This run uses the ASAP7 PDK with modified .lib files. The gates' delay, capacitance and power values were changed, so the results differ from those of the original ASAP7. The other PDK files (.lef, .gds, wire RC) are unchanged.

**config.mk**
```make
export PLATFORM = asap7
export DESIGN_NAME = store_unit_flat
export DESIGN_NICKNAME = d
export VERILOG_FILES = /design/src/rtl/store_unit_pkg.sv /design/src/rtl/store_unit_if.sv /design/src/rtl/store_unit.sv /design/src/flat_wrapper.sv
export SDC_FILE = /design/constraint.sdc
export NUM_CORES = 1
export LEC_CHECK = 0
export BUFFER_PORTS_ARGS = -buffer_cell BUFx2_ASAP7_75t_R
export CORE_MARGIN = 1
export CORE_UTILIZATION = 55
export CORNER = TC
export DETAILED_ROUTE_END_ITERATION = 7
export GPL_TIMING_DRIVEN = 0
export HOLD_SLACK_MARGIN = 6.0
export PLACE_DENSITY = 0.87
export SYNTH_ARGS = -nofsm -noshare
export SYNTH_HDL_FRONTEND = slang
export SYNTH_SLANG_ARGS = --single-unit
export TC_NLDM_LIB_FILES = /design/modified/asap7sc7p5t_AO_RVT_TT_nldm_211120.lib /design/modified/asap7sc7p5t_INVBUF_RVT_TT_nldm_220122.lib /design/modified/asap7sc7p5t_OA_RVT_TT_nldm_211120.lib /design/modified/asap7sc7p5t_SIMPLE_RVT_TT_nldm_211120.lib /design/modified/asap7sc7p5t_SEQ_RVT_TT_nldm_220123.lib
```
**constraint.sdc**
```tcl
# times in ps, capacitances in fF
create_clock -name clk -period 184 [get_ports clk]
set_input_delay 18.4 -clock clk [delete_from_list [all_inputs] [get_ports clk]]
set_output_delay 18.4 -clock clk [all_outputs]
set_load 0.5 [all_outputs]
```
**src/rtl/store_unit_pkg.sv**
```systemverilog
`timescale 1ns/1ps
`default_nettype none
// ============================================================================
//  Module   : store_unit_pkg
//  Purpose  : Shared types for the store unit: machine word width and the
//             memory-operation size encoding carried on st_op.
//  Revision : 1.0  initial release
// ============================================================================
package store_unit_pkg;

    localparam int XLEN = 32;

    // Encoding 2'd3 is deliberately unnamed; the store unit treats it as an
    // illegal size and raises the misaligned exception.
    typedef enum logic [1:0] {
        MEM_BYTE = 2'd0,
        MEM_HALF = 2'd1,
        MEM_WORD = 2'd2
    } mem_op_e;

endpackage
`default_nettype wire

```
**src/rtl/store_unit_if.sv**
```systemverilog
`timescale 1ns/1ps
`default_nettype none
// ============================================================================
//  Module   : store_unit_if
//  Purpose  : Bundles the store-request, memory-write and load-hazard signals
//             of the store unit.
//  Ports    : st_valid/st_ready/st_addr/st_wdata/st_op  store request (MEM stage)
//             misaligned                                 exception pulse
//             mem_req/mem_gnt/mem_addr/mem_wdata/mem_wstrb  data-memory write
//             ld_addr/ld_hazard                          load-vs-store hazard
//             empty                                      buffer drained
//  Modports : slave  - the store unit itself
//             master - the pipeline / memory side driving it
//  Revision : 1.0  initial release
// ============================================================================
interface store_unit_if;
    import store_unit_pkg::*;

    logic            st_valid;
    logic            st_ready;
    logic [XLEN-1:0] st_addr;
    logic [XLEN-1:0] st_wdata;
    mem_op_e         st_op;
    logic            misaligned;
    logic            mem_req;
    logic            mem_gnt;
    logic [XLEN-1:0] mem_addr;
    logic [XLEN-1:0] mem_wdata;
    logic [3:0]      mem_wstrb;
    logic [XLEN-1:0] ld_addr;
    logic            ld_hazard;
    logic            empty;

    modport slave (
        input  st_valid, st_addr, st_wdata, st_op, mem_gnt, ld_addr,
        output st_ready, misaligned, mem_req, mem_addr, mem_wdata, mem_wstrb,
               ld_hazard, empty
    );

    modport master (
        output st_valid, st_addr, st_wdata, st_op, mem_gnt, ld_addr,
        input  st_ready, misaligned, mem_req, mem_addr, mem_wdata, mem_wstrb,
               ld_hazard, empty
    );

endinterface
`default_nettype wire

```
**src/rtl/store_unit.sv**
```systemverilog
`timescale 1ns/1ps
`default_nettype none
// ============================================================================
//  Module   : store_unit
//  Purpose  : Store buffer between the MEM stage and data memory. Accepts
//             byte/half/word stores, flags misaligned ones, lane-aligns the
//             data into a word-wide write with byte strobes, queues entries in
//             a FIFO and drains them to memory in order via a req/gnt
//             handshake. Also reports whether the load in MEM hits any word
//             still waiting in the buffer.
//  Ports    : clk    - single clock, rising edge
//             rst_n  - asynchronous active-low reset
//             bus    - store_unit_if.slave (request, memory, hazard, empty)
//  Params   : DEPTH  - number of buffer entries (power of two, >= 2)
//  Revision : 1.0  initial release
// ============================================================================
module store_unit #(
    parameter int DEPTH = 2
) (
    input  wire logic     clk,
    input  wire logic     rst_n,
    store_unit_if.slave   bus
);
    import store_unit_pkg::*;

    localparam int              PTR_W   = $clog2(DEPTH);
    localparam int              CNT_W   = PTR_W + 1;
    localparam logic [CNT_W-1:0] DEPTH_C = CNT_W'(DEPTH);

    // ------------------------------------------------------------------
    // State
    // ------------------------------------------------------------------
    logic [PTR_W-1:0] wr_ptr_q, wr_ptr_d;
    logic [PTR_W-1:0] rd_ptr_q, rd_ptr_d;
    logic [CNT_W-1:0] count_q,  count_d;
    logic [DEPTH-1:0] valid_q,  valid_d;
    logic             misaligned_q, misaligned_d;

    // Entry payload. Only the word address is kept; the byte offset is
    // already folded into the strobes.
    logic [XLEN-3:0]  addr_q [DEPTH];
    logic [XLEN-1:0]  data_q [DEPTH];
    logic [3:0]       strb_q [DEPTH];

    // ------------------------------------------------------------------
    // Combinational
    // ------------------------------------------------------------------
    logic             buf_empty;
    logic             buf_ready;
    logic             accept;
    logic             push;
    logic             pop;
    logic             st_mis;
    logic [1:0]       off;
    logic [XLEN-1:0]  lane_wdata;
    logic [3:0]       lane_wstrb;
    logic [DEPTH-1:0] hit;
    logic             unused_ld_offset;

    assign buf_empty = (count_q == '0);
    // No bypass: a pop in the same cycle does not make room for a push.
    assign buf_ready = (count_q < DEPTH_C);
    assign accept    = bus.st_valid && buf_ready;
    assign push      = accept && !st_mis;
    // mem_gnt only matters while a write is actually being presented.
    assign pop       = !buf_empty && bus.mem_gnt;

    // Hazard matching is on word address, so the load byte offset is not needed.
    assign unused_ld_offset = ^bus.ld_addr[1:0];

    // Size check and lane alignment of the incoming store.
    always_comb begin
        off        = bus.st_addr[1:0];
        lane_wdata = bus.st_wdata;
        lane_wstrb = 4'b0000;
        st_mis     = 1'b1;
        case (bus.st_op)
            MEM_BYTE: begin
                lane_wdata = {4{bus.st_wdata[7:0]}};
                lane_wstrb = 4'b0001 << off;
                st_mis     = 1'b0;
            end
            MEM_HALF: begin
                lane_wdata = {2{bus.st_wdata[15:0]}};
                lane_wstrb = off[1] ? 4'b1100 : 4'b0011;
                st_mis     = off[0];
            end
            MEM_WORD: begin
                lane_wdata = bus.st_wdata;
                lane_wstrb = 4'b1111;
                st_mis     = |off;
            end
            default: begin
                st_mis     = 1'b1;
            end
        endcase
    end

    // Next-state for pointers, occupancy and the exception pulse.
    always_comb begin
        wr_ptr_d     = wr_ptr_q + PTR_W'(push);
        rd_ptr_d     = rd_ptr_q + PTR_W'(pop);
        count_d      = count_q;
        valid_d      = valid_q;
        misaligned_d = accept && st_mis;

        case ({push, pop})
            2'b10:   count_d = count_q + 1'b1;
            2'b01:   count_d = count_q - 1'b1;
            default: count_d = count_q;
        endcase

        // Push never targets the head slot being popped: a push with a pop
        // implies at least one free slot, so the indices differ.
        if (pop) begin
            valid_d[rd_ptr_q] = 1'b0;
        end
        if (push) begin
            valid_d[wr_ptr_q] = 1'b1;
        end
    end

    // ------------------------------------------------------------------
    // Control registers
    // ------------------------------------------------------------------
    always_ff @(posedge clk or negedge rst_n) begin
        if (!rst_n) begin
            wr_ptr_q     <= '0;
            rd_ptr_q     <= '0;
            count_q      <= '0;
            valid_q      <= '0;
            misaligned_q <= 1'b0;
        end else begin
            wr_ptr_q     <= wr_ptr_d;
            rd_ptr_q     <= rd_ptr_d;
            count_q      <= count_d;
            valid_q      <= valid_d;
            misaligned_q <= misaligned_d;
        end
    end

    // Payload storage carries no reset: every consumer is qualified by the
    // valid bits or by the buffer being non-empty.
    always_ff @(posedge clk) begin
        if (push) begin
            addr_q[wr_ptr_q] <= bus.st_addr[XLEN-1:2];
            data_q[wr_ptr_q] <= lane_wdata;
            strb_q[wr_ptr_q] <= lane_wstrb;
        end
    end

    // ------------------------------------------------------------------
    // Load hazard: any live entry whose word address matches the load.
    // ------------------------------------------------------------------
    for (genvar i = 0; i < DEPTH; i++) begin : g_hazard
        assign hit[i] = valid_q[i] && (addr_q[i] == bus.ld_addr[XLEN-1:2]);
    end

    // ------------------------------------------------------------------
    // Outputs
    // ------------------------------------------------------------------
    assign bus.st_ready   = buf_ready;
    assign bus.misaligned = misaligned_q;
    assign bus.empty      = buf_empty;
    assign bus.mem_req    = !buf_empty;
    assign bus.ld_hazard  = |hit;

    // Head entry, forced to zero when nothing is buffered so that reset
    // (which clears the count) also clears the write bus.
    assign bus.mem_addr   = buf_empty ? '0 : {addr_q[rd_ptr_q], 2'b00};
    assign bus.mem_wdata  = buf_empty ? '0 : data_q[rd_ptr_q];
    assign bus.mem_wstrb  = buf_empty ? '0 : strb_q[rd_ptr_q];

endmodule
`default_nettype wire

```
**src/flat_wrapper.sv**
```systemverilog
// flat-port wrapper written by rule: the top's interface ports become plain ports
module store_unit_flat import store_unit_pkg::*;
#(
    parameter int DEPTH = 2
)
  (clk, rst_n, bus_st_valid, bus_st_addr, bus_st_wdata, bus_st_op, bus_mem_gnt, bus_ld_addr, bus_st_ready, bus_misaligned, bus_mem_req, bus_mem_addr, bus_mem_wdata, bus_mem_wstrb, bus_ld_hazard, bus_empty);
  store_unit_if bus_i ();
  input  wire logic clk;
  input  wire logic rst_n;
  input wire logic [$bits(bus_i.st_valid)-1:0] bus_st_valid;
  input wire logic [$bits(bus_i.st_addr)-1:0] bus_st_addr;
  input wire logic [$bits(bus_i.st_wdata)-1:0] bus_st_wdata;
  input wire logic [$bits(bus_i.st_op)-1:0] bus_st_op;
  input wire logic [$bits(bus_i.mem_gnt)-1:0] bus_mem_gnt;
  input wire logic [$bits(bus_i.ld_addr)-1:0] bus_ld_addr;
  output wire logic [$bits(bus_i.st_ready)-1:0] bus_st_ready;
  output wire logic [$bits(bus_i.misaligned)-1:0] bus_misaligned;
  output wire logic [$bits(bus_i.mem_req)-1:0] bus_mem_req;
  output wire logic [$bits(bus_i.mem_addr)-1:0] bus_mem_addr;
  output wire logic [$bits(bus_i.mem_wdata)-1:0] bus_mem_wdata;
  output wire logic [$bits(bus_i.mem_wstrb)-1:0] bus_mem_wstrb;
  output wire logic [$bits(bus_i.ld_hazard)-1:0] bus_ld_hazard;
  output wire logic [$bits(bus_i.empty)-1:0] bus_empty;
  assign bus_i.st_valid = bus_st_valid;
  assign bus_i.st_addr = bus_st_addr;
  assign bus_i.st_wdata = bus_st_wdata;
  assign bus_i.st_op = bus_st_op;
  assign bus_i.mem_gnt = bus_mem_gnt;
  assign bus_i.ld_addr = bus_ld_addr;
  assign bus_st_ready = bus_i.st_ready;
  assign bus_misaligned = bus_i.misaligned;
  assign bus_mem_req = bus_i.mem_req;
  assign bus_mem_addr = bus_i.mem_addr;
  assign bus_mem_wdata = bus_i.mem_wdata;
  assign bus_mem_wstrb = bus_i.mem_wstrb;
  assign bus_ld_hazard = bus_i.ld_hazard;
  assign bus_empty = bus_i.empty;
  store_unit #(.DEPTH(DEPTH)) u_core (.clk(clk), .rst_n(rst_n), .bus(bus_i));
endmodule
```
**asap7_excerpts/config.mk**
```make
# From asap7/config.mk (excerpt)
# The design's config.mk overrides what is set with ?=.
export DONT_USE_CELLS          = *x1p*_ASAP7* *xp*_ASAP7*
export DONT_USE_CELLS          += SDF* ICG*
export MIN_ROUTING_LAYER       ?= M2
export MIN_CLK_ROUTING_LAYER   ?= M4
export MAX_ROUTING_LAYER       ?= M7
```
**asap7_excerpts/tech.lef**
```lef
# From asap7/lef/asap7_tech_1x_201209.lef (excerpt)
LAYER M2
  TYPE ROUTING ;
  DIRECTION HORIZONTAL ;
  WIDTH 0.018 ;
  PITCH 0.045 0.036 ;
END M2
LAYER M3
  TYPE ROUTING ;
  DIRECTION VERTICAL ;
  PITCH 0.036 ;
  WIDTH 0.018 ;
END M3
LAYER M4
  TYPE ROUTING ;
  DIRECTION HORIZONTAL ;
  PITCH 0.048 ;
  WIDTH 0.024 ;
END M4
LAYER M5
  TYPE ROUTING ;
  DIRECTION VERTICAL ;
  PITCH 0.048 ;
  WIDTH 0.024 ;
END M5
LAYER M6
  TYPE ROUTING ;
  DIRECTION HORIZONTAL ;
  PITCH 0.064 ;
  WIDTH 0.032 ;
END M6
LAYER M7
  TYPE ROUTING ;
  DIRECTION VERTICAL ;
  PITCH 0.064 ;
  WIDTH 0.032 ;
  TYPE ROUTING ;
  DIRECTION VERTICAL ;
END M7
# From asap7/lef/asap7sc7p5t_28_R_1x_220121a.lef (excerpt)
SITE asap7sc7p5t
  CLASS CORE ;
  SIZE 0.054 BY 0.270 ;
END asap7sc7p5t
```
**asap7_excerpts/setRC.tcl**
```tcl
# From asap7/setRC.tcl (excerpt)
# Resistance in kohm and capacitance in fF, per um of wire. Final timing uses extracted values instead.
set_layer_rc -layer M2 -resistance 4.62311E-02 -capacitance 1.84542E-01
set_layer_rc -layer M3 -resistance 3.63251E-02 -capacitance 1.53955E-01
set_layer_rc -layer M4 -resistance 2.03083E-02 -capacitance 1.89434E-01
set_layer_rc -layer M5 -resistance 1.93005E-02 -capacitance 1.71593E-01
set_layer_rc -layer M6 -resistance 1.18619E-02 -capacitance 1.76146E-01
set_layer_rc -layer M7 -resistance 1.25311E-02 -capacitance 1.47030E-01
set_wire_rc -signal -resistance 3.23151E-02 -capacitance 1.73323E-01
set_wire_rc -clock -resistance 5.13971E-02 -capacitance 1.44549E-01
```
**asap7_excerpts/modified/cells.lib**
```liberty
/* Modified .lib (not the original ASAP7 values) */
/* Excerpt of the modified library that the flow read. Cells: for some kinds of gate, the type with
   the most total area after synthesis of run 1. Some cells of the worst setup path after layout of
   run 1 are included. Some of that path's arcs have their delay table, with only the index points
   near the path's slews and loads. Where several tables fit an arc's edges, the slowest sets its
   delay; tables that set no delay on this path are left out. Further tables are examples, with
   their first few index points only. Units and nominal conditions, the same in each file, are given
   once. Other cells, attributes and tables are omitted. */
/* /design/modified/asap7sc7p5t_AO_RVT_TT_nldm_211120.lib (modified) */
library (asap7sc7p5t_AO_RVT_TT_nldm_211120) {
  delay_model : table_lookup;
  capacitive_load_unit (1,ff);
  leakage_power_unit : "1pW";
  time_unit : "1ps";
  voltage_unit : "1V";
  nom_voltage : 0.7;
  lu_table_template (delay_template_7x7_x1) {
    variable_1 : input_net_transition;
    variable_2 : total_output_net_capacitance;
  }
  cell (AO21x1_ASAP7_75t_R) {
    area : 0.08748;
    leakage_power () {
      value : 69.1598;
    }
    pin (Y) {
      direction : output;
      function : "(A1 * A2) + (B)";
      timing () {
        related_pin : "A1";
        timing_sense : positive_unate;
        timing_type : combinational;
        cell_rise (delay_template_7x7_x1) {
          index_1 ("5, 10");
          index_2 ("0.72, 1.44, 2.88");
          values ( \
            "9.08739, 10.871, 14.112", \
            "9.69122, 11.474, 14.712" \
          );
        }
      }
    }
    pin (A1) {
      direction : input;
      capacitance : 0.4337;
      rise_capacitance : 0.4337;
      fall_capacitance : 0.427034;
    }
    pin (A2) {
      direction : input;
      capacitance : 0.444616;
      rise_capacitance : 0.444616;
      fall_capacitance : 0.444296;
    }
    pin (B) {
      direction : input;
      capacitance : 0.445175;
      rise_capacitance : 0.440318;
      fall_capacitance : 0.445175;
    }
  }
}
/* /design/modified/asap7sc7p5t_INVBUF_RVT_TT_nldm_220122.lib (modified) */
library (asap7sc7p5t_INVBUF_RVT_TT_nldm_211120) {
  lu_table_template (delay_template_7x7_x1) {
    variable_1 : input_net_transition;
    variable_2 : total_output_net_capacitance;
  }
  cell (BUFx2_ASAP7_75t_R) {
    area : 0.0729;
    leakage_power () {
      value : 77.7628;
    }
    pin (Y) {
      direction : output;
      function : "A";
    }
    pin (A) {
      direction : input;
      capacitance : 0.432766;
      rise_capacitance : 0.432766;
      fall_capacitance : 0.432726;
    }
  }
  cell (BUFx3_ASAP7_75t_R) {
    area : 0.08748;
    pin (Y) {
      direction : output;
      function : "A";
      timing () {
        related_pin : "A";
        timing_sense : positive_unate;
        timing_type : combinational;
        cell_rise (delay_template_7x7_x1) {
          index_1 ("10, 20, 40");
          index_2 ("1.44, 2.88, 5.76");
          values ( \
            "12.1467, 13.8472, 16.8425", \
            "14.4835, 16.1671, 19.1423", \
            "18.1952, 19.929, 22.9539" \
          );
        }
      }
    }
    pin (A) {
      direction : input;
      capacitance : 0.509968;
      rise_capacitance : 0.509968;
      fall_capacitance : 0.509948;
    }
  }
  cell (INVx1_ASAP7_75t_R) {
    area : 0.04374;
    leakage_power () {
      value : 24.0446;
    }
    pin (Y) {
      direction : output;
      function : "!A";
      timing () {
        related_pin : "A";
        timing_sense : negative_unate;
        timing_type : combinational;
        cell_rise (delay_template_7x7_x1) {
          index_1 ("5, 10");
          index_2 ("0.72, 1.44, 2.88");
          values ( \
            "3.66079, 5.21586, 8.25502", \
            "4.61066, 6.15643, 9.17584" \
          );
        }
      }
    }
    pin (A) {
      direction : input;
      capacitance : 0.570334;
      rise_capacitance : 0.570334;
      fall_capacitance : 0.570075;
    }
  }
}
/* /design/modified/asap7sc7p5t_OA_RVT_TT_nldm_211120.lib (modified) */
library (asap7sc7p5t_OA_RVT_TT_nldm_211120) {
  lu_table_template (delay_template_7x7_x1) {
    variable_1 : input_net_transition;
    variable_2 : total_output_net_capacitance;
  }
  power_lut_template (power_template_7x7_x1) {
    variable_1 : input_transition_time;
    variable_2 : total_output_net_capacitance;
  }
  cell (OA21x2_ASAP7_75t_R) {
    area : 0.10206;
    leakage_power () {
      value : 112.028;
    }
    pin (Y) {
      direction : output;
      function : "(A1 * B) + (A2 * B)";
      internal_power () {
        related_pin : "B";
        when : "(!A1 * A2)";
        rise_power (power_template_7x7_x1) {
          index_1 ("5, 10, 20");
          index_2 ("1.44, 2.88, 5.76");
          values ( \
            "0.169916, 0.178127, 0.186458", \
            "0.166293, 0.174257, 0.182801", \
            "0.1622, 0.165886, 0.175166" \
          );
        }
      }
    }
    pin (A1) {
      direction : input;
      capacitance : 0.515856;
      rise_capacitance : 0.508845;
      fall_capacitance : 0.515856;
    }
    pin (A2) {
      direction : input;
      capacitance : 0.543949;
      rise_capacitance : 0.543049;
      fall_capacitance : 0.543949;
    }
    pin (B) {
      direction : input;
      capacitance : 0.532568;
      rise_capacitance : 0.532568;
      fall_capacitance : 0.525553;
    }
  }
  cell (OAI22x1_ASAP7_75t_R) {
    area : 0.1458;
    pin (Y) {
      direction : output;
      function : "(!A1 * !A2) + (!B1 * !B2)";
      timing () {
        related_pin : "A1";
        timing_sense : negative_unate;
        timing_type : combinational;
        when : "(!A2 * B1 * !B2)";
        cell_rise (delay_template_7x7_x1) {
          index_1 ("10, 20, 40");
          index_2 ("0.72, 1.44, 2.88");
          values ( \
            "11.3382, 14.2432, 19.9447", \
            "13.5755, 16.7459, 22.4792", \
            "16.8426, 20.5888, 27.2716" \
          );
        }
      }
    }
    pin (A1) {
      direction : input;
      capacitance : 0.995351;
      rise_capacitance : 0.980425;
      fall_capacitance : 0.995351;
    }
    pin (A2) {
      direction : input;
      capacitance : 1.12363;
      rise_capacitance : 1.12363;
      fall_capacitance : 1.12185;
    }
    pin (B1) {
      direction : input;
      capacitance : 0.910236;
      rise_capacitance : 0.908674;
      fall_capacitance : 0.910236;
    }
    pin (B2) {
      direction : input;
      capacitance : 1.04326;
      rise_capacitance : 1.04326;
      fall_capacitance : 1.02886;
    }
  }
}
/* /design/modified/asap7sc7p5t_SIMPLE_RVT_TT_nldm_211120.lib (modified) */
library (asap7sc7p5t_SIMPLE_RVT_TT_nldm_211120) {
  lu_table_template (delay_template_7x7_x1) {
    variable_1 : input_net_transition;
    variable_2 : total_output_net_capacitance;
  }
  power_lut_template (power_template_7x7_x1) {
    variable_1 : input_transition_time;
    variable_2 : total_output_net_capacitance;
  }
  cell (AND2x2_ASAP7_75t_R) {
    area : 0.08748;
    leakage_power () {
      value : 100.357;
    }
    pin (Y) {
      direction : output;
      function : "(A * B)";
      timing () {
        related_pin : "A";
        timing_sense : positive_unate;
        timing_type : combinational;
        cell_rise (delay_template_7x7_x1) {
          index_1 ("5, 10");
          index_2 ("1.44, 2.88");
          values ( \
            "15.1086, 17.8946", \
            "16.0504, 18.828" \
          );
        }
      }
    }
    pin (A) {
      direction : input;
      capacitance : 0.386661;
      rise_capacitance : 0.386661;
      fall_capacitance : 0.376082;
    }
    pin (B) {
      direction : input;
      capacitance : 0.421058;
      rise_capacitance : 0.42082;
      fall_capacitance : 0.421058;
    }
  }
  cell (NAND2x1_ASAP7_75t_R) {
    area : 0.08748;
    leakage_power () {
      value : 66.6019;
    }
    pin (Y) {
      direction : output;
      function : "(!A) + (!B)";
      timing () {
        related_pin : "A";
        timing_sense : negative_unate;
        timing_type : combinational;
        cell_rise (delay_template_7x7_x1) {
          index_1 ("5, 10, 20");
          index_2 ("0.72, 1.44, 2.88");
          values ( \
            "5.60363, 7.2043, 10.3263", \
            "6.52995, 8.18316, 11.2947", \
            "8.50538, 10.1274, 13.2776" \
          );
        }
      }
      internal_power () {
        related_pin : "B";
        rise_power (power_template_7x7_x1) {
          index_1 ("5, 10, 20");
          index_2 ("0.72, 1.44");
          values ( \
            "0.246247, 0.256042", \
            "0.236559, 0.244234", \
            "0.226976, 0.232815" \
          );
        }
      }
    }
    pin (A) {
      direction : input;
      capacitance : 0.792146;
      rise_capacitance : 0.792146;
      fall_capacitance : 0.763177;
    }
    pin (B) {
      direction : input;
      capacitance : 0.792265;
      rise_capacitance : 0.791074;
      fall_capacitance : 0.792265;
    }
  }
  cell (NOR2x1_ASAP7_75t_R) {
    area : 0.08748;
    leakage_power () {
      value : 46.7758;
    }
    pin (Y) {
      direction : output;
      function : "(!A * !B)";
      timing () {
        related_pin : "A";
        timing_sense : negative_unate;
        timing_type : combinational;
        cell_rise (delay_template_7x7_x1) {
          index_1 ("5, 10");
          index_2 ("0.72, 1.44, 2.88");
          values ( \
            "5.22283, 6.80169, 9.91205", \
            "6.06898, 7.66029, 10.7868" \
          );
        }
      }
    }
    pin (A) {
      direction : input;
      capacitance : 0.791074;
      rise_capacitance : 0.761357;
      fall_capacitance : 0.791074;
    }
    pin (B) {
      direction : input;
      capacitance : 0.803572;
      rise_capacitance : 0.803572;
      fall_capacitance : 0.801621;
    }
  }
  cell (OR4x1_ASAP7_75t_R) {
    area : 0.10206;
    leakage_power () {
      value : 56.8492;
    }
    pin (Y) {
      direction : output;
      function : "(A) + (B) + (C) + (D)";
      timing () {
        related_pin : "C";
        timing_sense : positive_unate;
        timing_type : combinational;
        cell_fall (delay_template_7x7_x1) {
          index_1 ("5, 10, 20, 40");
          index_2 ("0.72, 1.44");
          values ( \
            "25.1812, 28.0259", \
            "25.9155, 28.765", \
            "27.3306, 30.1907", \
            "30.0314, 32.8824" \
          );
        }
      }
    }
    pin (A) {
      direction : input;
      capacitance : 0.602137;
      rise_capacitance : 0.602137;
      fall_capacitance : 0.598423;
    }
    pin (B) {
      direction : input;
      capacitance : 0.557374;
      rise_capacitance : 0.546485;
      fall_capacitance : 0.557374;
    }
    pin (C) {
      direction : input;
      capacitance : 0.553255;
      rise_capacitance : 0.542399;
      fall_capacitance : 0.553255;
    }
    pin (D) {
      direction : input;
      capacitance : 0.572904;
      rise_capacitance : 0.56034;
      fall_capacitance : 0.572904;
    }
  }
  cell (OR5x1_ASAP7_75t_R) {
    area : 0.11664;
    pin (Y) {
      direction : output;
      function : "(A) + (B) + (C) + (D) + (E)";
      timing () {
        related_pin : "A";
        timing_sense : positive_unate;
        timing_type : combinational;
        cell_fall (delay_template_7x7_x1) {
          index_1 ("5, 10, 20");
          index_2 ("0.72, 1.44");
          values ( \
            "25.765, 28.9471", \
            "26.3166, 29.4923", \
            "27.7663, 30.9466" \
          );
        }
      }
    }
    pin (A) {
      direction : input;
      capacitance : 0.521828;
      rise_capacitance : 0.521828;
      fall_capacitance : 0.52045;
    }
    pin (B) {
      direction : input;
      capacitance : 0.474364;
      rise_capacitance : 0.462738;
      fall_capacitance : 0.474364;
    }
    pin (C) {
      direction : input;
      capacitance : 0.472686;
      rise_capacitance : 0.460727;
      fall_capacitance : 0.472686;
    }
    pin (D) {
      direction : input;
      capacitance : 0.473322;
      rise_capacitance : 0.461611;
      fall_capacitance : 0.473322;
    }
    pin (E) {
      direction : input;
      capacitance : 0.511003;
      rise_capacitance : 0.498444;
      fall_capacitance : 0.511003;
    }
  }
  cell (TIEHIx1_ASAP7_75t_R) {
    area : 0.04374;
    leakage_power () {
      value : 0.561173;
    }
    pin (H) {
      direction : output;
      function : "1";
    }
  }
  cell (XNOR2x2_ASAP7_75t_R) {
    area : 0.16038;
    leakage_power () {
      value : 99.3455;
    }
    pin (Y) {
      direction : output;
      function : "(A * B) + (!A * !B)";
      timing () {
        related_pin : "A";
        timing_sense : negative_unate;
        timing_type : combinational;
        when : "!B";
        cell_fall (delay_template_7x7_x1) {
          index_1 ("10, 20");
          index_2 ("1.44, 2.88");
          values ( \
            "21.2599, 23.4385", \
            "23.1235, 25.2929" \
          );
        }
      }
    }
    pin (A) {
      direction : input;
      capacitance : 1.05047;
      rise_capacitance : 1.04586;
      fall_capacitance : 1.05047;
    }
    pin (B) {
      direction : input;
      capacitance : 1.01558;
      rise_capacitance : 1.01558;
      fall_capacitance : 0.902632;
    }
  }
}
/* /design/modified/asap7sc7p5t_SEQ_RVT_TT_nldm_220123.lib (modified) */
library (asap7sc7p5t_SEQ_RVT_TT_nldm_220123) {
  lu_table_template (delay_template_7x7) {
    variable_1 : input_net_transition;
    variable_2 : total_output_net_capacitance;
  }
  power_lut_template (passive_power_template_7x1) {
    variable_1 : input_transition_time;
  }
  cell (DFFHQNx1_ASAP7_75t_R) {
    area : 0.2916;
    leakage_power () {
      value : 124.058;
    }
    pin (QN) {
      direction : output;
      function : "IQN";
      timing () {
        related_pin : "CLK";
        timing_sense : non_unate;
        timing_type : rising_edge;
        cell_rise (delay_template_7x7) {
          index_1 ("5, 10, 20");
          index_2 ("0.72, 1.44, 2.88, 5.76");
          values ( \
            "27.1936, 30.0199, 34.623, 42.3414", \
            "28.1946, 31.024, 35.6281, 43.3455", \
            "30.0844, 32.9147, 37.5182, 45.2362" \
          );
        }
      }
    }
    pin (CLK) {
      direction : input;
      capacitance : 0.469989;
      rise_capacitance : 0.469722;
      fall_capacitance : 0.469989;
      internal_power () {
        when : "(!D * !QN)";
        fall_power (passive_power_template_7x1) {
          index_1 ("5, 10");
          values ( \
            "0.734511, 0.730118" \
          );
        }
      }
    }
    pin (D) {
      direction : input;
      capacitance : 0.553234;
      rise_capacitance : 0.553234;
      fall_capacitance : 0.550149;
    }
    ff (IQN,IQNN) {
      clocked_on : "CLK";
      next_state : "!D";
    }
  }
}
```
# results with the modified .lib
; Cells and area after synthesis of run 1, for the excerpt's cell types
[synth_cells_by_type]
columns = cell, count, total_area_um2
row1 = DFFHQNx1, 132, 38.491
row2 = NAND2x1, 194, 16.971
row3 = OA21x2, 124, 12.655
row4 = BUFx2, 108, 7.873
row5 = XNOR2x2, 39, 6.255
row6 = INVx1, 97, 4.243
row7 = AO21x1, 41, 3.587
row8 = AND2x2, 27, 2.362
row9 = OR4x1, 15, 1.531
row10 = OAI22x1, 9, 1.312
row11 = NOR2x1, 13, 1.137
row12 = OR5x1, 2, 0.233
row13 = BUFx3, 2, 0.175
row14 = TIEHIx1, 1, 0.044
row15 = other types (14), 127, 18.342
row16 = all cells, 931, 115.211

; Slew, load and delay along the final worst setup path of run 1
; Loads are pin plus wire capacitance. Wire resistance can move a delay away from a plain table lookup.
[layout_launch]
kind = reg-to-output
launch_clock_arrival_ps = 56.2
[layout_arcs]
columns = cell, arc, edges, input_wire_delay_ps, input_transition_ps, fanout, output_load_fF, cell_delay_ps, t_out_ps
row1 = DFFHQNx1, CLK -> QN, rise -> rise, 0.0, 12.6, 2, 1.91, 32.9, 89.1
row2 = XNOR2x2, A -> Y, rise -> fall, 0.3, 17.0, 1, 0.93, 21.8, 111.1
row3 = OR4x1, C -> Y, fall -> fall, 0.1, 6.0, 1, 0.83, 25.8, 137.0
row4 = OR5x1, A -> Y, fall -> fall, 0.1, 10.3, 1, 0.65, 26.0, 163.1
row5 = OR4x1, C -> Y, fall -> fall, 0.0, 10.7, 1, 1.04, 27.3, 190.4
row6 = OAI22x1, A1 -> Y, fall -> rise, 0.0, 11.3, 1, 1.09, 13.1, 203.5
row7 = BUFx3, A -> Y, rise -> rise, 0.2, 21.4, 1, 0.82, 14.0, 217.7
[layout_path_end]
arrival_time_ps = 217.8
required_time_ps = 165.6
setup_slack_ps = -52.2

# results with the modified .lib
==> results.sh, run 1 <==
export IMPL_p_leak_uw=0.0827
export IMPL_arrival_ps=218
export IMPL_fmax_mhz=4230
export IMPL_drt_total_wl_um=3310
export IMPL_vias=9876
export IMPL_final_cell_mix="BUFx2, NAND2x1, DFFHQNx1, OA21x2, INVx1"
export IMPL_synthArstFlopShare=0.0504
export IMPL_drt_initial_drc_count=213
export IMPL_worst_setup_path_start_kind="register"
export IMPL_tightestPinTransition_ps=56.9
export IMPL_cts_sinks=139
export IMPL_initial_core_util=0.558
export IMPL_cts_root_buffer="BUFx4"
export IMPL_netlist_area_um2=115
export IMPL_hold_viol_final=0
export IMPL_yosysTopAreaCellShare=0.334
export IMPL_whs_ps=8.33
export IMPL_min_path_type="input port to register"
export IMPL_finalMaxSlewViolations=0
export IMPL_die_area_um2=271
export IMPL_end_kind="output port"
export IMPL_p_sw_frac=0.253
export IMPL_rows=53
export IMPL_setup_tns_ps=-1721
export IMPL_place_hpwl_um=2120
export IMPL_ant_nets=0
export IMPL_crit_chain="XNOR2x2 > OR4x1 > OR5x1 > OR4x1 > OAI22x1 > BUFx3"
export IMPL_clkPwrFrac=0.129
export IMPL_max_slew_margin_rel=0.822
export IMPL_grt_max_degree=17
export IMPL_seq_area_frac_synth=0.357
export IMPL_power_density_mw_per_mm2=54500
export IMPL_cp_slowest_cell="DFFHQNx1"
export IMPL_status="finished with violations"
export IMPL_period_minus_slack_ps=236
export IMPL_drc=0
export IMPL_ir_drop_uv=18500
export IMPL_gr_usage_all_layers=0.145
export IMPL_comb_power_share=0.569
export IMPL_ios=175
export IMPL_yosysTopAreaCell="DFFHQNx1"
export IMPL_clock_latency_ps=55
export IMPL_finalSetupViolCount=67
export IMPL_avgSynthCellArea_um2=0.124
export IMPL_synth_area_top_cells="DFFHQNx1, NAND2x1, OA21x2"
export IMPL_io_buffers=168
export IMPL_yosysWarningCount=1
export IMPL_wl_per_cell_um=2.44
export IMPL_required_ps=166
export IMPL_gp_congestion=0.618
export IMPL_maxCapViolCount=0
export IMPL_drive_gt1_frac=0.573
export IMPL_vias_per_cell=7.27
export IMPL_crit_type="register to output port"
export IMPL_violations="setup timing"
export IMPL_worst_slack_ps=-52.2
export IMPL_finalCritPeriodShare=1.28
export IMPL_ys_seq_elements=139
export IMPL_antenna_cells=0
export IMPL_intPower_uw=6310
export IMPL_numCtsBuffers=17
export IMPL_die_w_um=16.5
export IMPL_final_common_cell="BUFx2"
export IMPL_rsz0062_at_grt="true"
export IMPL_pwr_share_seq=0.301
export IMPL_grt_pass1_wl_um=4840
export IMPL_post_synth_num_cell_types=28
export IMPL_dr_wl_m4_um=480
export IMPL_cts_tree="built"
export IMPL_switchingPower_uw=2130
export IMPL_path_clk_slew_ps=13
export IMPL_area_delta_synth_final_pct=34.5
export IMPL_gr_total_overflow=0
export IMPL_cp_common_cell="OR4x1"
export IMPL_fin_skew_ps=3.59
export IMPL_crit_path_max_incr_delay_ps=33
export IMPL_grt_pass1_vias=9042
export IMPL_clockBufferDepth=2
export IMPL_first_pass_iters=4
export IMPL_synth_top_flop_cell="DFFHQNx1"
export IMPL_m3_length_um=1660
export IMPL_critPathMaxFanout=2
export IMPL_htree_levels=4
export IMPL_m2Wirelength_um=1050
export IMPL_nNetsFinal=1342
export IMPL_fp_dieH_um=16.5
export IMPL_core_area_um2=206
export IMPL_syn_inst=931
-- power by group through the flow --
stage	sequential [µW]	clock (µW)	combinational, µW
2_1_floorplan	2520	0	2730
3_3_place_gp	2570	0	3600
3_5_place_dp	2580	0	3630
4_1_cts	2530	1090	4540
5_1_grt	2570	1120	4940
6_report	2550	1090	4810
-- flip-flops by register name, indices dropped and copies added (netlist names) --
| register | cells |
|---|---|
| u_core.addr_q | 60 |
| u_core.bus.misaligned | 1 |
| u_core.count_q | 2 |
| u_core.data_q | 64 |
| u_core.rd_ptr_q | 1 |
| u_core.strb_q | 8 |
| u_core.valid_q | 2 |
| u_core.wr_ptr_q | 1 |
-- Yosys cell counts (11+ instances only) --
library cell / count
OA21x2: 124
AND2x2: 27
BUFx12f: 11
INVx1: 97
DFFHQNx1: 132
OA211x2: 74
AO21x1: 41
BUFx2: 108
NAND2x1: 194
NOR2x1: 13
OR4x1: 15
XNOR2x2: 39
-- layout make-up --
| class | count | area (µm²) |
|---|---|---|
| plain buffers | 54 | 9.16 |
| clock buffers | 17 | 3.37 |
| clock inverters | 15 | 2.30 |
| fillers | 839 | 51.4 |
| inverters | 97 | 4.24 |
| multi-input cells | 567 | 58.7 |
| flip-flops and latches | 139 | 41.1 |
| well taps | 106 | 3.09 |
| tie cells | 9 | 0.394 |
| repair buffers | 355 | 32.5 |
-- logic make-up after synthesis --
group / synth area share
AND/OR/NAND/NOR: 0.198
XOR/XNOR: 0.0543
buffers and inverters: 0.138
flip-flops: 0.357
AO/OA/AOI/OAI: 0.252
other: 0.000759
-- per-stage QoR --
step | total power [µW] | utilization | worst slack [ps] | area [µm²] | std cells
6_report | 8450 | 0.751 | -52.2 | 155 | 1359
5_1_grt | 8620 | 0.751 | -57.6 | 155 | 1359
4_1_cts | 8160 | 0.737 | -51.1 | 152 | 1341
3_5_place_dp | 6210 | 0.634 | -11.9 | 131 | 1212
3_3_place_gp | 6170 | 0.634 | -10.6 | 131 | 1212
2_1_floorplan | 5250 | - | 7.00 | 116 | 938
-- timing repair --
action,4_1_cts,5_1_grt
endpoints found under the hold margin,138,11
setup endpoints to repair,69,69
setup buffers,38,22
hold buffers,110,4
pin swaps,32,41
cloned,15,4
resized for setup,198,36
-- final timing paths --
| path | from | endpoint | slack, ps | cells past startpoint |
|---|---|---|---|---|
| max in group asynchronous | rst_n | u_core.wr_ptr_q$_DFF_PN0_ | 151 | 6 |
| worst min register to register | u_core.data_q[0][27]$_DFFE_PP_ | u_core.data_q[0][27]$_DFFE_PP_ | 29 | 1 |
| worst min-delay path | bus_st_wdata[3] | u_core.data_q[1][3]$_DFFE_PP_ | 8 | 3 |
| worst max-delay path | u_core.addr_q[0][19]$_DFFE_PP_ | bus_ld_hazard | -52 | 6 |
| min in group asynchronous | rst_n | u_core.bus.misaligned$_DFF_PN0_ | 18 | 6 |
| worst max register to register | u_core.count_q[1]$_DFFE_PN0P_ | u_core.addr_q[0][24]$_DFFE_PP_ | 1 | 7 |
-- per-layer routing --
layer | GRT usage | up-vias
M7 | 0 | -
M6 | 0 | 0
M5 | 0.0330 | 4
M4 | 0.0509 | 140
M3 | 0.305 | 934
M2 | 0.312 | 5198
M1 | - | 3600
-- worst max-delay path: cells and delay by family, from the launching register on --
kind	cells	cell delay (ps)
and+or+nand+nor	3	79
DFF	1	33
buffers and inverters	1	14
xor gates and xnor gates	1	22
AOI/OAI and AO/OA	1	13
Power figures use the tool's default switching activity.
==> run 2, diff against run 1 <==
Settings changed: CORE_UTILIZATION 55 to 52, PLACE_DENSITY 0.87 to 0.84.
# results with the modified .lib
==> results.sh, run 2 (synthesis gave the netlist of run 1 again) <==
export IMPL_status="finished with violations"
export IMPL_violations="setup timing"
export IMPL_crit_type="register to output port"
export IMPL_ant_nets=0
export IMPL_final_common_cell="BUFx2"
export IMPL_first_pass_iters=4
export IMPL_postLayoutCellArea_um2=154
export IMPL_drt_initial_drc_count=205
export IMPL_worst_slack_ps=-53.2
export IMPL_r2r_end="u_core.data_q[1][21]$_DFFE_PP_"
export IMPL_clock_latency_ps=54
export IMPL_ios=175
export IMPL_cts_tree="built"
export IMPL_min_path_type="input port to asynchronous set/reset pin"
export IMPL_max_slew_margin_rel=0.839
export IMPL_finalCritPeriodShare=1.29
export IMPL_fill_cells=891
export IMPL_cp_top_family="simple AND/OR/NAND/NOR gates"
export IMPL_vias_per_cell=7.05
export IMPL_die_w_um=16.9
export IMPL_arrival_ps=219
export IMPL_rows=54
export IMPL_power_density_mw_per_mm2=54600
export IMPL_period_minus_slack_ps=237
export IMPL_drive_gt1_frac=0.570
export IMPL_p_total_uw=8430
export IMPL_maxCapViolCount=0
export IMPL_path_clk_slew_ps=13
export IMPL_antenna_cells=0
export IMPL_drc=0
export IMPL_crit_path_max_incr_delay_ps=35
export IMPL_dpl_cell_count=1214
export IMPL_ff_latch_area_um2=41.1
export IMPL_cts_sinks=139
export IMPL_worst_setup_path_start_kind="register"
export IMPL_critPathMaxFanout=2
export IMPL_gp_congestion=0.635
export IMPL_gr_total_overflow=0
export IMPL_fp_dieH_um=16.9
export IMPL_p_leak_uw=0.0823
export IMPL_place_hpwl_um=2130
export IMPL_ir_drop_uv=17400
export IMPL_finalSetupViolCount=67
export IMPL_clockBufferDepth=2
export IMPL_fmax_mhz=4220
export IMPL_hold_viol_final=0
export IMPL_io_buffers=168
export IMPL_top_register="u_core.data_q"
export IMPL_gr_usage_all_layers=0.134
export IMPL_cts_root_buffer="BUFx4"
export IMPL_crit_start="u_core.addr_q[0][1]$_DFFE_PP_"
export IMPL_tightestPinTransition_ps=51.5
export IMPL_stdcell_count=1352
export IMPL_grt_pass1_wl_um=4780
export IMPL_wl_per_cell_um=2.39
export IMPL_r2r_worst_path_cells=9
export IMPL_vias=9530
export IMPL_largest_reg_flops=64
export IMPL_fin_skew_ps=3.64
export IMPL_end_kind="output port"
export IMPL_finalMaxSlewViolations=0
export IMPL_place_area_um2=131
export IMPL_reg_top3="u_core.data_q: 64 flops, u_core.addr_q: 60 flops, u_core.strb_q: 8 flops"
export IMPL_htree_levels=4
export IMPL_reg2reg_slack_ps=4
export IMPL_initial_core_util=0.532
export IMPL_rsz0062_at_grt="true"
export IMPL_nNetsFinal=1333
export IMPL_grt_max_degree=17
export IMPL_final_cell_mix="BUFx2, NAND2x1, DFFHQNx1, OA21x2, BUFx3"
export IMPL_cp_common_cell="OR4x1"
export IMPL_crit_chain="XNOR2x2 > OR4x1 > OR4x1 > OR4x1 > OAI22x1 > BUFx3"
export IMPL_numCtsBuffers=17
export IMPL_core_area_um2=217
export IMPL_cp_slowest_cell="DFFHQNx1"
export IMPL_area_delta_synth_final_pct=34.0
export IMPL_drt_total_wl_um=3240
export IMPL_multi_input_area_um2=58.7
export IMPL_worst_path_buf_inv=1
export IMPL_die_area_um2=285
export IMPL_required_ps=166
export IMPL_r2r_start="u_core.count_q[1]$_DFFE_PN0P_"
export IMPL_grt_pass1_vias=9048
[run 2: cell types whose count changed in the layout (fill, tap and decap cells not counted), moves of 2 or more]
cell     delta
BUFx16f     +3
BUFx2       -2
BUFx3       +4
BUFx4f      -5
BUFx6f      -4
INVx6       -4
INVx8       -2
[run 2: what timing repair did]
action | 4_1_cts | 5_1_grt
resized for setup | 190 | 43
gates cloned | 10 | 1
hold buffers | 111 | 0
setup buffers | 50 | 19
setup endpoints to repair | 69 | 91
pin swaps | 47 | 39
endpoints found under the hold margin | 131 | 0
[run 2: worst min-delay path: stages]
cell and delay [ps]:
BUFx2 9, BUFx2 10, BUFx2 10, BUFx2 10, BUFx2 18
[run 2: per-stage QoR]
stage               hold slack (ps)  setup TNS (ps)   util  setup slack, ps
global placement               21.4            -629  0.605            -9.77
floorplan                      6.13               0      -             7.00
detailed placement             21.5            -805  0.605            -11.4
global route                   6.36           -2428  0.713            -57.2
CTS                            6.08           -2096  0.708            -52.8
finish                         7.34           -2086  0.713            -53.2
[run 2: worst max path at each step]
stage                                           endpoint  slack (ps)  cells past startpoint
final                                      bus_ld_hazard         -53                      6
after global routing                       bus_ld_hazard         -57                      6
after CTS                                  bus_ld_hazard         -53                      6
after detailed placement   u_core.data_q[0][7]$_DFFE_PP_         -11                      9
after global placement    u_core.addr_q[0][24]$_DFFE_PP_         -10                      9
after floorplan            u_core.addr_q[1][8]$_DFFE_PP_           7                      9
[run 2: final cells by class]
class,count,area share
Tie cell,9,0.00255
Sequential cell,139,0.267
Multi-Input combinational cell,567,0.380
Inverter,97,0.0275
Clock buffer,21,0.0290
Tap cell,108,0.0204
Timing Repair Buffer,346,0.208
Clock inverter,11,0.0130
Buffer,54,0.0528
[run 2: per-layer routing]
layer / share of wire / wire length (µm) / vias to the layer above / GRT usage
M7: 0 / 0 / - / 0
M6: 0 / 0 / 0 / 0
M5: 0.031 / 99 / 2 / 0.0316
M4: 0.14 / 441 / 105 / 0.0425
M3: 0.51 / 1650 / 799 / 0.291
M2: 0.32 / 1050 / 5042 / 0.286
M1: - / - / 3582 / -
[run 2: report_power, final]
part | total [µW] | internal, µW | switching (µW)
combinational | 4650 | 3340 | 1310
clock | 1240 | 839 | 400
sequential | 2540 | 2180 | 367
==> run 3, diff against run 2 <==
Settings changed: CORE_MARGIN 1 to 3.
# results with the modified .lib
==> results.sh, run 3 (synthesis gave the netlist of run 1 again) <==
export IMPL_die_w_um=20.9
export IMPL_numCtsBuffers=17
export IMPL_drive_gt1_frac=0.576
export IMPL_gr_usage_all_layers=0.0943
export IMPL_crit_path_max_incr_delay_ps=33
export IMPL_cts_sinks=139
export IMPL_worst_setup_path_start_kind="register"
export IMPL_min_path_cells=5
export IMPL_crit_chain="XNOR2x2 > OR4x1 > OR4x1 > OR4x1 > OAI22x1 > BUFx3"
export IMPL_initial_core_util=0.532
export IMPL_dpl_cell_count=1214
export IMPL_end_kind="output port"
export IMPL_worstHoldStart="bus_mem_gnt"
export IMPL_ir_drop_uv=17200
export IMPL_min_path_type="input port to register"
export IMPL_antenna_cells=0
export IMPL_vias=9694
export IMPL_finalMaxSlewViolations=0
export IMPL_grt_pass1_vias=8955
export IMPL_worst_path_buf_inv=1
export IMPL_fmax_mhz=4300
export IMPL_status="finished with violations"
export IMPL_worst_slack_ps=-48.7
export IMPL_io_buffers=168
export IMPL_clock_latency_ps=53
export IMPL_nNetsFinal=1342
export IMPL_cp_common_cell="OR4x1"
export IMPL_cp_top_family="simple AND/OR/NAND/NOR gates"
export IMPL_fin_util=0.713
export IMPL_grt_max_degree=17
export IMPL_die_area_um2=436
export IMPL_violations="setup timing"
export IMPL_cp_slowest_cell="DFFHQNx1"
export IMPL_path_clk_slew_ps=11
export IMPL_reg_top3="u_core.data_q: 64 flops, u_core.addr_q: 60 flops, u_core.strb_q: 8 flops"
export IMPL_drt_total_wl_um=3590
export IMPL_stdcell_count=1360
export IMPL_arrival_ps=214
export IMPL_finalCritPeriodShare=1.26
export IMPL_period_minus_slack_ps=233
export IMPL_power_density_mw_per_mm2=55000
export IMPL_drt_initial_drc_count=211
export IMPL_top_register="u_core.data_q"
export IMPL_m2Wirelength_um=1160
export IMPL_fin_skew_ps=3.60
export IMPL_first_pass_iters=4
export IMPL_rows=54
export IMPL_critPathMaxFanout=2
export IMPL_gp_congestion=0.602
export IMPL_ant_nets=0
export IMPL_wl_per_cell_um=2.64
export IMPL_grt_pass1_wl_um=5100
export IMPL_crit_type="register to output port"
export IMPL_area_delta_synth_final_pct=34.0
export IMPL_drc=0
export IMPL_clockBufferDepth=2
export IMPL_place_hpwl_um=2520
export IMPL_required_ps=166
export IMPL_cts_tree="built"
export IMPL_p_leak_uw=0.0826
export IMPL_reg2reg_slack_ps=10
export IMPL_whs_ps=10.0
export IMPL_dp_slack_ps=-12.5
export IMPL_tightestPinTransition_ps=52.3
export IMPL_final_cell_mix="BUFx2, NAND2x1, DFFHQNx1, OA21x2, BUFx3"
export IMPL_max_slew_margin_rel=0.837
export IMPL_largest_reg_flops=64
export IMPL_vias_per_cell=7.13
export IMPL_ios=175
export IMPL_r2r_worst_path_cells=7
export IMPL_r2r_end="u_core.addr_q[0][21]$_DFFE_PP_"
export IMPL_finalSetupViolCount=67
export IMPL_rsz0062_at_grt="true"
export IMPL_cts_root_buffer="BUFx4"
export IMPL_fp_dieH_um=20.9
export IMPL_r2r_start="u_core.count_q[1]$_DFFE_PN0P_"
export IMPL_gr_total_overflow=0
export IMPL_hold_viol_final=0
export IMPL_min_to="u_core.valid_q[1]$_DFF_PN0_"
export IMPL_m3_length_um=1730
export IMPL_maxCapViolCount=0
export IMPL_final_common_cell="BUFx2"
export IMPL_htree_levels=4
export IMPL_dr_wl_m4_um=542
export IMPL_core_area_um2=217
## run 3: cell types whose count changed in the layout (fill, tap and decap cells not counted), sizes merged
cell	before	now
BUF	421	429
CKINVDC	4	1
INV	104	107
## run 3: worst max-delay path by stage
stage          depth (start not counted)                             end                           start
6_report                               6                   bus_ld_hazard   u_core.addr_q[0][1]$_DFFE_PP_
4_1_cts                                6                   bus_ld_hazard  u_core.addr_q[0][19]$_DFFE_PP_
2_1_floorplan                          9   u_core.addr_q[1][8]$_DFFE_PP_                    bus_st_op[0]
3_3_place_gp                           9  u_core.data_q[0][15]$_DFFE_PP_                    bus_st_op[1]
5_1_grt                                6                   bus_ld_hazard  u_core.addr_q[1][12]$_DFFE_PP_
3_5_place_dp                           9   u_core.data_q[0][6]$_DFFE_PP_                    bus_st_op[1]
## run 3: power by group
group / switching [µW] / internal (µW) / leakage [µW]
clock: 380 / 767 / 0.00413
combinational: 1350 / 3430 / 0.0616
sequential: 372 / 2180 / 0.0168
## run 3: cell type report
| type | instances | area, µm² |
|---|---|---|
| Buffer | 55 | 8.59 |
| Clock buffer | 20 | 4.11 |
| Clock inverter | 11 | 1.28 |
| Fill cell | 937 | 62.1 |
| Inverter | 97 | 4.26 |
| Multi-Input combinational cell | 567 | 58.9 |
| Sequential cell | 139 | 41.1 |
| Tap cell | 108 | 3.15 |
| Tie cell | 9 | 0.394 |
| Timing Repair Buffer | 354 | 32.6 |
## run 3: worst reg2reg max path: cells and delay by family (launching register included)
family	cells	stage delay [ps]
buffers and inverters	3	57
flip-flops	1	37
AO/OA/AOI/OAI	1	22
AND/OR/NAND/NOR	3	49
## run 3: per-layer routing
metal | vias up | global-route usage | share of wire
M1 | 3599 | - | -
M2 | 5234 | 0.188 | 0.32
M3 | 747 | 0.193 | 0.48
M4 | 112 | 0.0469 | 0.15
M5 | 2 | 0.0294 | 0.043
M6 | 0 | 0 | 0.00028
M7 | - | 0 | 0
## run 3: timing repair
| item | 4_1_cts | 5_1_grt |
|---|---|---|
| hold buffers | 113 | 0 |
| endpoints found under the setup margin | 69 | 68 |
| pin swaps | 30 | 39 |
| resized for setup | 181 | 52 |
| cloned | 11 | 2 |
| hold endpoints to repair | 134 | 0 |
| setup buffers | 48 | 20 |
## run 3: through the flow
| stage | TNS, ps | total power (µW) | cell area (µm²) |
|---|---|---|---|
| 2_1_floorplan | 0 | 5250 | 116 |
| 3_3_place_gp | -745 | 6230 | 131 |
| 3_5_place_dp | -870 | 6270 | 131 |
| 4_1_cts | -1776 | 8270 | 152 |
| 5_1_grt | -2304 | 8690 | 154 |
| 6_report | -1825 | 8480 | 154 |
